$ cat config.mk
export PLATFORM = ihp-sg13g2
export DESIGN_NAME = pipe_skid_reg
export DESIGN_NICKNAME = d
export VERILOG_FILES = /design/src/rtl/pipe_skid_reg.sv
export SDC_FILE = /design/constraint.sdc
export NUM_CORES = 1
export LEC_CHECK = 0
export ABC_AREA = 1
export CORE_UTILIZATION = 50
export DETAILED_ROUTE_END_ITERATION = 12
export DONT_BUFFER_PORTS = 1
export HOLD_SLACK_MARGIN = 0.15
export PLACE_DENSITY = 0.71
export SLEW_MARGIN = 20
export SYNTH_ARGS = -nofsm -noshare
export SYNTH_HDL_FRONTEND = slang
export SYNTH_SLANG_ARGS = --single-unit
$ cat constraint.sdc
create_clock -name i_clk -period 5.8 [get_ports i_clk]
set_clock_uncertainty 0.2 [all_clocks]
set_input_delay 0.29 -clock i_clk [delete_from_list [all_inputs] [get_ports i_clk]]
set_output_delay 0.29 -clock i_clk [all_outputs]
set_load 0.05 [all_outputs]
$ cat src/rtl/pipe_skid_reg.sv
// Pipeline-stage register with valid/ready handshake, 2-entry skid buffer,
// synchronous flush and saturating stall/bubble performance counters.
module pipe_skid_reg #(
  parameter int DATA_W = 32,
  parameter int CNT_W  = 16
) (
  input  logic              i_clk,
  input  logic              i_rst,
  input  logic              i_valid,
  output logic              o_ready,
  input  logic [DATA_W-1:0] i_data,
  output logic              o_valid,
  input  logic              i_ready,
  output logic [DATA_W-1:0] o_data,
  input  logic              i_flush,
  input  logic              i_cnt_clr,
  output logic [CNT_W-1:0]  o_stall_cnt,
  output logic [CNT_W-1:0]  o_bubble_cnt
);

  function automatic logic [CNT_W-1:0] sat_inc(input logic [CNT_W-1:0] c,
                                               input logic en);
    if (en && (c != {CNT_W{1'b1}})) return c + CNT_W'(1);
    return c;
  endfunction

  logic              main_vld_q, main_vld_d;
  logic              skid_vld_q, skid_vld_d;
  logic [DATA_W-1:0] main_data_q, main_data_d;
  logic [DATA_W-1:0] skid_data_q, skid_data_d;
  logic [CNT_W-1:0]  stall_q, stall_d;
  logic [CNT_W-1:0]  bubble_q, bubble_d;
  logic              in_xfer, out_xfer;

  // o_ready comes straight from a flop, so upstream never sees i_ready combinationally.
  assign o_ready  = ~skid_vld_q;
  assign o_valid  = main_vld_q;
  assign o_data   = main_data_q;
  assign in_xfer  = i_valid & o_ready;
  assign out_xfer = main_vld_q & i_ready;

  assign o_stall_cnt  = stall_q;
  assign o_bubble_cnt = bubble_q;

  always_comb begin
    main_vld_d  = main_vld_q;
    skid_vld_d  = skid_vld_q;
    main_data_d = main_data_q;
    skid_data_d = skid_data_q;
    if (i_flush) begin
      main_vld_d  = 1'b0;
      skid_vld_d  = 1'b0;
      main_data_d = '0;
      skid_data_d = '0;
    end else if (!main_vld_q) begin
      if (in_xfer) begin
        main_vld_d  = 1'b1;
        main_data_d = i_data;
      end
    end else if (!skid_vld_q) begin
      if (in_xfer && out_xfer) begin
        main_data_d = i_data;
      end else if (in_xfer) begin
        skid_vld_d  = 1'b1;
        skid_data_d = i_data;
      end else if (out_xfer) begin
        // main_data_q keeps the last delivered bundle while idle
        main_vld_d = 1'b0;
      end
    end else if (out_xfer) begin
      main_data_d = skid_data_q;
      skid_vld_d  = 1'b0;
    end
  end

  always_comb begin
    stall_d  = sat_inc(stall_q, main_vld_q & ~i_ready);
    bubble_d = sat_inc(bubble_q, ~main_vld_q);
    if (i_cnt_clr) begin
      stall_d  = '0;
      bubble_d = '0;
    end
  end

  always_ff @(posedge i_clk or posedge i_rst) begin
    if (i_rst) begin
      main_vld_q  <= 1'b0;
      skid_vld_q  <= 1'b0;
      main_data_q <= '0;
      skid_data_q <= '0;
      stall_q     <= '0;
      bubble_q    <= '0;
    end else begin
      main_vld_q  <= main_vld_d;
      skid_vld_q  <= skid_vld_d;
      main_data_q <= main_data_d;
      skid_data_q <= skid_data_d;
      stall_q     <= stall_d;
      bubble_q    <= bubble_d;
    end
  end

endmodule
==> flow_metrics.env, run 1 <==
export IMPL_status="finished with violations"
export IMPL_failed_checks="fanout limit"
export IMPL_timing_rr_start="o_stall_cnt[1]"
export IMPL_r2r_cells=11
export IMPL_tns_ns=0
export IMPL_diodes=0
export IMPL_swShare=0.187
export IMPL_synthFlopType="dfrbpq_1"
export IMPL_startpoint="o_stall_cnt[1]"
export IMPL_post_synth_cell_area_avg_um2=14.9
export IMPL_dr_wl_metal4_um=606
export IMPL_yosysUniqueCellTypes=21
export IMPL_p_total_mw=1.48
export IMPL_p_leak_nw=500
export IMPL_rsz0062_at_grt="false"
export IMPL_powerDensity_nw_per_um2=138
export IMPL_maxSlewHeadroom=0.860
export IMPL_first_iter_violations=188
export IMPL_cp_end_kind="flop"
export IMPL_drt_metal2_wl_um=9390
export IMPL_yosysMostFrequentCell="nand2_1"
export IMPL_rows=35
export IMPL_start_kind="flop"
export IMPL_slew_viol_final=0
export IMPL_ys_seq_area_frac=0.536
export IMPL_cp_required_ns=5.82
export IMPL_syn_cell_area_um2=8960
export IMPL_hpwlAfterDp_um=12700
export IMPL_wl_metal3_um=7730
export IMPL_drive_above_1_share=0.0398
export IMPL_place_gp_congestion=0.518
export IMPL_finalNonFillerCells=728
export IMPL_ys_seq_elements=98
export IMPL_synth_area_leader_cell="dfrbpq_1"
export IMPL_viasPerCell=5.99
export IMPL_hold_slack_ns=0.179
export IMPL_worstPathArrival_ns=2.67
export IMPL_dr_pass1_iters=4
export IMPL_grt_pass1_vias=4219
export IMPL_internal_power_mw=1.20
export IMPL_clockPowerShare=0.264
export IMPL_hold_path_class="flop to flop"
export IMPL_p_sw_uw=277
export IMPL_htreeDepth=4
export IMPL_via_count=4358
export IMPL_cts_sinks=98
export IMPL_finalCriticalPeriod_ns=2.66
export IMPL_maxCapViolations=0
export IMPL_clk_latency_ns=0.34
export IMPL_crit_fanout=8
export IMPL_cts_tree="built"
export IMPL_max_vdd_ir_drop_uv=2020
export IMPL_setup_violations=0
export IMPL_hp_start="skid_data_q[12]"
export IMPL_post_dp_cell_area_um2=9020
export IMPL_start_util=0.508
export IMPL_setup_worst_path_end="o_stall_cnt[9]"
export IMPL_syn_to_final_growth_pct=19.4
export IMPL_numCtsBuffers=17
export IMPL_cts_buffer_depth=2
export IMPL_fmax_ghz=0.376
export IMPL_ys_warn_count=1
export IMPL_cts_clk_slew_worst_paths_ns=0.04
export IMPL_wl_per_cell_um=24.3
export IMPL_comb_power_share=0.061
export IMPL_synthCells=602
export IMPL_cts_setup_buffers=0
export IMPL_reg2reg_setup_slack_ns=3.14
export IMPL_drt_wl_total_um=17700
export IMPL_yosys_top_cells_area="dfrbpq_1, nand2_1, nand3_1"
export IMPL_r2r_end="o_stall_cnt[9]"
export IMPL_hold_viol=0
export IMPL_critPathKind="flop to flop"
export IMPL_die_h_um=169
export IMPL_drc=0
export IMPL_grt_first_pass_wirelength_um=28300
export IMPL_grt_overflow=0
export IMPL_fin_nets=754
export IMPL_worstMarginPinSlew_ns=0.350
export IMPL_synth_top_area_share=0.536
export IMPL_chipWidth_um=169
export IMPL_tap_cells=0
export IMPL_gr_usage_all_layers=0.0863
export IMPL_grt_start_max_net_pins=17
export IMPL_ant_nets=0
export IMPL_postLayoutCellArea_um2=10700
export IMPL_io_buffers=0
export IMPL_synthTopCellsByCount="nand2_1, dfrbpq_1, nand3_1, o21ai_1, inv_1"
export IMPL_antenna_found_initial=0
export IMPL_place_inst=622
export IMPL_fanout_violations=1
export IMPL_fillers=917
export IMPL_p_seq_frac=0.675
export IMPL_top_level_ports=104
export IMPL_root_buffer="buf_4"
export IMPL_dieArea_um2=28500
export IMPL_core_area_um2=17700
export IMPL_syn_nets=640
export IMPL_period_share=0.458
[registers in the layout, summed over array words and instances (netlist names)]
name,cells
skid_vld_q,1
o_stall_cnt,16
o_bubble_cnt,16
skid_data_q,32
o_valid,1
o_data,32
[repair_timing]
action	CTS	global route
hold endpoints to repair	99	0
hold buffers	74	0
gates resized for setup	0	0
[how the worst min path moves through the flow]
stage	end	slack, ns	cells past startpoint
floorplan	skid_data_q[0]	0.08	2
global placement	skid_data_q[17]	0.09	2
detailed placement	skid_data_q[6]	0.09	2
CTS	o_data[12]	0.18	4
global route	o_data[30]	0.20	4
finish	o_data[12]	0.18	4
[worst max-delay path, cell delays in order, from the launching register on]
cell,delay (ns)
dfrbpq_1,0.37
nand2_2,0.15
nor3_2,0.13
nand4_1,0.23
nor3_2,0.19
nand4_1,0.27
nor3_2,0.15
nand3_1,0.30
nand2_2,0.18
buf_1,0.20
nand3_1,0.10
nand2_1,0.05
[power by group through the flow]
stage | clock network, mW | logic (mW) | registers [mW]
floorplan | 0 | 0.0518 | 1.01
global placement | 0 | 0.0627 | 1.01
detailed placement | 0 | 0.0644 | 1.01
CTS | 0.398 | 0.0895 | 1.00
global route | 0.430 | 0.101 | 1.00
finish | 0.392 | 0.0904 | 1.00
[per-stage QoR]
step	setup slack, ns	utilization
3_5_place_dp	3.17	0.511
3_3_place_gp	3.28	0.511
5_1_grt	2.93	0.607
6_report	3.14	0.607
2_1_floorplan	3.41	-
4_1_cts	3.17	0.606
[final cells by class]
type / count / area, um^2 / share of cell area
sequential: 98 / 4800 / 0.448
clock buffer: 17 / 392 / 0.0366
inverter: 64 / 348 / 0.0325
timing repair buffer: 131 / 1620 / 0.151
clock inverter: 14 / 76.2 / 0.00712
multi-input combinational: 404 / 3470 / 0.324
[per-layer routing]
metal | share of wire | GRT usage
Metal2 | 0.53 | 0.226
Metal3 | 0.44 | 0.130
Metal4 | 0.034 | 0
Metal5 | 0 | 0
[cells in the final DEF (no fill, tap or decap)]
cell           Yosys  final
and3_1             1      1
and2_1             2      2
dfrbpq_1          98     98
nor3_2             6      6
nand2_1          145    145
a21oi_1            9      9
nand2_2            5      5
xnor2_1            4      4
nor3_1             5      5
nand4_1           16     16
nand3_1           71     71
dlygate4sd3_1      0     74
o21ai_1           71     71
or2_2              1      1
nor2_1            23     23
buf_1             27     57
buf_4              2      1
nor2b_1            4      4
inv_1             64     78
nand2b_1          41     41
buf_8              4     16
[kinds of logic after synthesis]
family	after synthesis	share of synthesized area
compound gates	80	0.0810
xor+xnor	4	0.00648
buf+inv	100	0.0775
flops	98	0.536
simple gates	320	0.300
Power figures use the tool's default switching activity.
==> inputs of run 2 (changes only) <==
--- a/config.mk
+++ b/config.mk
@@ -5,7 +5,7 @@
 export SDC_FILE = /design/constraint.sdc
 export NUM_CORES = 1
 export LEC_CHECK = 0
-export ABC_AREA = 1
+export ABC_AREA = 0
 export CORE_UTILIZATION = 50
 export DETAILED_ROUTE_END_ITERATION = 12
 export DONT_BUFFER_PORTS = 1
==> constraint.sdc (replaced) <==
create_clock -name i_clk -period 2.6 [get_ports i_clk]
set_clock_uncertainty 0.2 [all_clocks]
set_input_delay 0.13 -clock i_clk [delete_from_list [all_inputs] [get_ports i_clk]]
set_output_delay 0.13 -clock i_clk [all_outputs]
set_load 0.05 [all_outputs]
==> run 2 against run 1 <==
The flow still finishes with violations (fanout limit); cell count is 5.4% lower; cell area is 4.3% higher; fmax is 9.8% higher; total power is 130% higher; via count is 2.0% higher; first-iteration DRC count is 29% higher.
==> flow_metrics.env, run 2 <==
export IMPL_status="finished with violations"
export IMPL_failed_checks="fanout limit"
export IMPL_drc=0
export IMPL_wl_metal3_um=8080
export IMPL_first_iter_violations=243
export IMPL_r2r_end="skid_data_q[2]"
export IMPL_path_cells="nand2b_2 > nor2_2 > buf_1 > buf_1 > nand2_1 > dlygate4sd3_1 > a21oi_1 > dlygate4sd3_1"
export IMPL_hold_viol=0
export IMPL_root_buffer="buf_4"
export IMPL_cts_sinks=98
export IMPL_clk_latency_ns=0.33
export IMPL_wl_per_cell_um=27.5
export IMPL_dieArea_um2=28600
export IMPL_tns_ns=0
export IMPL_diodes=0
export IMPL_grt_start_max_net_pins=68
export IMPL_drive_above_1_share=0.0363
export IMPL_chipWidth_um=169
export IMPL_fin_ws_ns=0.180
export IMPL_ys_seq_elements=98
export IMPL_post_synth_cell_area_avg_um2=16.8
export IMPL_crit_slowest_cell="dfrbpq_1"
export IMPL_htreeDepth=4
export IMPL_fin_nets=715
export IMPL_via_count=4445
export IMPL_maxSlewHeadroom=0.863
export IMPL_max_vdd_ir_drop_uv=5330
export IMPL_grt_pass1_vias=4301
export IMPL_setup_violations=0
export IMPL_cp_required_ns=2.62
export IMPL_gr_usage_all_layers=0.0887
export IMPL_io_buffers=0
export IMPL_place_ws_ns=0.788
export IMPL_viasPerCell=6.45
export IMPL_final_cell_mix="nand2_1, dlygate4sd3_1, dfrbpq_1"
export IMPL_cts_tree="built"
export IMPL_syn_to_final_growth_pct=24.0
export IMPL_fin_util=0.631
export IMPL_layout_commonest_cell="nand2_1"
export IMPL_tap_cells=0
export IMPL_yosysUniqueCellTypes=30
export IMPL_start_util=0.508
export IMPL_dr_wl_metal4_um=742
export IMPL_synthCells=536
export IMPL_hpwlAfterDp_um=12400
export IMPL_cts_buffer_depth=2
export IMPL_fillers=833
export IMPL_grt_overflow=0
export IMPL_ys_seq_area_frac=0.533
export IMPL_rsz0062_at_grt="false"
export IMPL_synthFlopType="dfrbpq_1"
export IMPL_hold_path_class="flop to flop"
export IMPL_startpoint="o_valid"
export IMPL_grt_first_pass_wirelength_um=29600
export IMPL_cp_end_kind="flop"
export IMPL_cts_clk_slew_worst_paths_ns=0.04
export IMPL_syn_nets=574
export IMPL_powerDensity_nw_per_um2=299
export IMPL_finalNonFillerCells=689
export IMPL_ant_nets=0
export IMPL_setup_worst_path_end="skid_data_q[2]"
export IMPL_cp_num_buf_inv=4
export IMPL_worstMarginPinSlew_ns=0.344
export IMPL_critPathMaxStageDelay_ns=0.40
export IMPL_cp_num_cells=8
export IMPL_crit_fanout=8
export IMPL_fmax_ghz=0.413
export IMPL_place_gp_congestion=0.495
export IMPL_syn_cell_area_um2=9010
export IMPL_period_share=0.931
export IMPL_rows=35
export IMPL_drt_wl_total_um=19000
export IMPL_finalCriticalPeriod_ns=2.42
export IMPL_critPathKind="flop to flop"
export IMPL_drt_metal2_wl_um=10100
export IMPL_place_inst=539
export IMPL_yosys_top_cells_area="dfrbpq_1, nand2_1, a21oi_1"
export IMPL_maxCapViolations=0
export IMPL_dr_pass1_iters=4
export IMPL_yosysMostFrequentCell="nand2_1"
export IMPL_antenna_found_initial=0
export IMPL_worstPathArrival_ns=2.44
export IMPL_synthTopCellsByCount="nand2_1, dfrbpq_1, a21oi_1"
export IMPL_numCtsBuffers=17
export IMPL_slew_viol_final=0
export IMPL_p_leak_nw=493
export IMPL_synth_area_leader_cell="dfrbpq_1"
export IMPL_synth_top_area_share=0.533
export IMPL_core_area_um2=17700
export IMPL_reg2reg_setup_slack_ns=0.18
export IMPL_fanout_violations=1
export IMPL_start_kind="flop"
export IMPL_die_h_um=169
export IMPL_ys_warn_count=1
export IMPL_top_level_ports=104
export IMPL_timing_rr_start="o_valid"
export IMPL_r2r_cells=8
export IMPL_crit_family="buffers and inverters"
[run 2: cell type report]
class / instances / area [um^2] / share of cell area
Clock inverter: 14 / 76.2 / 0.00682
Inverter: 14 / 76.2 / 0.00682
Sequential cell: 98 / 4800 / 0.430
Clock buffer: 17 / 392 / 0.0351
Multi-Input combinational cell: 384 / 3720 / 0.333
Timing Repair Buffer: 162 / 2100 / 0.188
[run 2: how the worst min path moves through the flow]
stage,depth (start not counted),to,slack [ns],start
finish,2,skid_data_q[10],0.14,skid_data_q[10]
global route,2,skid_data_q[10],0.17,skid_data_q[10]
CTS,2,skid_data_q[10],0.15,skid_data_q[10]
detailed placement,1,o_stall_cnt[15],-0.004,i_cnt_clr
global placement,1,o_bubble_cnt[15],-0.005,i_cnt_clr
floorplan,1,skid_vld_q,0.02,i_ready
[run 2: stage by stage]
stage               cell area (um^2)  hold slack (ns)  power (mW)
finish                         11200            0.144        3.34
global route                   11200            0.167        3.45
CTS                            11000            0.152        3.34
detailed placement              8910         -0.00397        2.40
global placement                8910         -0.00463        2.40
floorplan                       9010           0.0207        2.39
[run 2: what timing repair did]
item	4_1_cts	5_1_grt
setup endpoints to repair	0	9
hold endpoints to repair	119	0
setup buffers	0	0
gates resized for setup	0	1
hold buffers	102	0
[run 2: cells by family (layout without fill, tap and decap cells)]
group / after synthesis / count (layout) / synth area share
mux: 38 / 38 / 0.0765
flops: 98 / 98 / 0.533
simple gates: 245 / 245 / 0.232
compound gates: 101 / 101 / 0.105
buf+inv: 54 / 207 / 0.0540
[run 2: power by group]
group | total (mW) | switching (mW) | internal (mW)
logic | 0.221 | 0.105 | 0.116
registers | 2.25 | 0.127 | 2.12
clock network | 0.877 | 0.397 | 0.481
[run 2: worst min-delay path: stages, from the launching register on]
cell	delay, ns
dfrbpq_1	0.19
nand2_1	0.06
a21oi_1	0.06
[run 2: per-layer routing]
layer,up-vias,global-route usage,part of all wire
Metal1,2207,-,-
Metal2,2091,0.236,0.53
Metal3,147,0.129,0.43
Metal4,0,0.00318,0.039
Metal5,-,0,0
==> inputs of run 3 (changes only) <==
--- a/config.mk
+++ b/config.mk
@@ -10,7 +10,7 @@
 export DETAILED_ROUTE_END_ITERATION = 12
 export DONT_BUFFER_PORTS = 1
 export HOLD_SLACK_MARGIN = 0.15
-export PLACE_DENSITY = 0.71
+export PLACE_DENSITY = 0.68
 export SLEW_MARGIN = 20
 export SYNTH_ARGS = -nofsm -noshare
 export SYNTH_HDL_FRONTEND = slang
==> run 3 against run 2 <==
Flip-flop and latch count stayed put; clock power is 0.8% higher; global-route usage rose by 0.31 points; the flow still finishes with violations (fanout limit); setup slack worse by 0.050 ns; largest power group unchanged; critical path type is now input port to flop; critical path depth increased by 2.
==> flow_metrics.env, run 3 (synthesis results as in run 2) <==
export IMPL_status="finished with violations"
export IMPL_failed_checks="fanout limit"
export IMPL_reg2reg_setup_slack_ns=0.20
export IMPL_maxCapViolations=0
export IMPL_crit_slowest_cell="dlygate4sd3_1"
export IMPL_first_iter_violations=262
export IMPL_cts_setup_buffers=0
export IMPL_cts_clk_slew_worst_paths_ns=0.04
export IMPL_syn_to_final_growth_pct=23.6
export IMPL_wl_per_cell_um=28.8
export IMPL_grt_first_pass_wirelength_um=30300
export IMPL_cp_end_kind="flop"
export IMPL_post_dp_cell_area_um2=8890
export IMPL_die_h_um=169
export IMPL_fin_ws_ns=0.129
export IMPL_slew_viol_final=0
export IMPL_start_kind="input port"
export IMPL_top_level_ports=104
export IMPL_worstPathArrival_ns=2.49
export IMPL_diodes=0
export IMPL_path_cells="dlygate4sd3_1 > dlygate4sd3_1 > nand2b_1 > nor2_2 > buf_1 > buf_2 > nand2_1 > dlygate4sd3_1 > a21oi_1 > dlygate4sd3_1"
export IMPL_dieArea_um2=28600
export IMPL_powerDensity_nw_per_um2=301
export IMPL_finalCriticalPeriod_ns=2.47
export IMPL_place_gp_congestion=0.502
export IMPL_via_count=4446
export IMPL_max_vdd_ir_drop_uv=4020
export IMPL_final_cell_mix="nand2_1, dlygate4sd3_1, dfrbpq_1"
export IMPL_period_share=0.950
export IMPL_crit_fanout=8
export IMPL_drive_above_1_share=0.0395
export IMPL_cp_required_ns=2.62
export IMPL_clockPowerShare=0.264
export IMPL_worstMarginPinSlew_ns=0.374
export IMPL_tns_ns=0
export IMPL_postLayoutCellArea_um2=11100
export IMPL_swShare=0.190
export IMPL_rows=35
export IMPL_grt_pass1_vias=4439
export IMPL_p_leak_nw=484
export IMPL_crit_path_frequent_cell="dlygate4sd3_1"
export IMPL_place_ws_ns=0.799
export IMPL_chipWidth_um=169
export IMPL_viasPerCell=6.50
export IMPL_fillers=884
export IMPL_rsz0062_at_grt="false"
export IMPL_layout_commonest_cell="nand2_1"
export IMPL_comb_power_share=0.067
export IMPL_finalNonFillerCells=684
export IMPL_internal_power_mw=2.71
export IMPL_core_area_um2=17700
export IMPL_p_sw_uw=638
export IMPL_ant_nets=0
export IMPL_start_util=0.508
export IMPL_fin_nets=710
export IMPL_io_buffers=0
export IMPL_place_inst=535
export IMPL_root_buffer="buf_4"
export IMPL_dr_pass1_iters=4
export IMPL_p_seq_frac=0.670
export IMPL_hold_path_class="input port to flop"
export IMPL_gr_usage_all_layers=0.0918
export IMPL_critPathMaxStageDelay_ns=0.40
export IMPL_hold_viol=0
export IMPL_tap_cells=0
export IMPL_hpwlAfterDp_um=12700
export IMPL_cts_sinks=98
export IMPL_fanout_violations=1
export IMPL_cts_tree="built"
export IMPL_htreeDepth=4
export IMPL_grt_start_max_net_pins=68
export IMPL_fmax_ghz=0.405
export IMPL_drt_wl_total_um=19700
export IMPL_cts_buffer_depth=2
export IMPL_grt_overflow=0
export IMPL_maxSlewHeadroom=0.851
export IMPL_drc=0
export IMPL_setup_violations=0
export IMPL_numCtsBuffers=17
export IMPL_antenna_found_initial=0
export IMPL_critPathKind="input port to flop"
export IMPL_clk_latency_ns=0.33
==> run 3: cell types whose count changed in the layout (fill, tap and decap cells not counted), sizes merged <==
cell,delta
buf,-5
==> run 3: stage by stage <==
stage	util	hold WS, ns	power [mW]
floorplan	-	0.0207	2.39
global placement	0.501	-0.00512	2.40
detailed placement	0.501	-0.000722	2.40
CTS	0.622	0.197	3.36
global route	0.629	0.177	3.45
finish	0.629	0.178	3.35
==> run 3: final cells by class <==
class                           instances  area [um^2]  share of cell area
Multi-Input combinational cell        384         3720               0.334
Sequential cell                        98         4800               0.431
Clock inverter                         14         76.2             0.00684
Inverter                               14         76.2             0.00684
Clock buffer                           17          392              0.0352
Timing Repair Buffer                  157         2070               0.186
==> run 3: worst paths after layout <==
path,start,end,cells after the start
worst max-delay path,i_valid,skid_data_q[16],10
worst min-delay path,i_cnt_clr,o_stall_cnt[6],3
worst max register to register,o_valid,skid_data_q[16],8
worst min register to register,skid_data_q[22],o_data[22],3
max in group asynchronous,i_rst,o_stall_cnt[6],5
min in group asynchronous,i_rst,o_data[14],2
==> run 3: power groups by stage <==
stage | registers (mW) | clock network, mW | logic [mW]
after global routing | 2.25 | 0.959 | 0.243
after detailed placement | 2.27 | 0 | 0.134
after floorplan | 2.26 | 0 | 0.132
final | 2.25 | 0.884 | 0.224
after global placement | 2.27 | 0 | 0.129
after CTS | 2.25 | 0.892 | 0.216
==> run 3: timing repair <==
action                     4_1_cts  5_1_grt
hold endpoints to repair       120        0
setup endpoints to repair        0       16
gates resized for setup          0        1
hold buffers                   102        0
==> run 3: worst max-delay path, delay by kind of cell <==
kind	cells	cell delay, ns
simple gates	3	0.39
buf+inv	6	1.89
compound gates	1	0.08
==> run 3: per-layer routing <==
metal   track usage  routed length, um
Metal3        0.138               8410
Metal5            0                  0
Metal4     0.000478                618
Metal2        0.241              10700
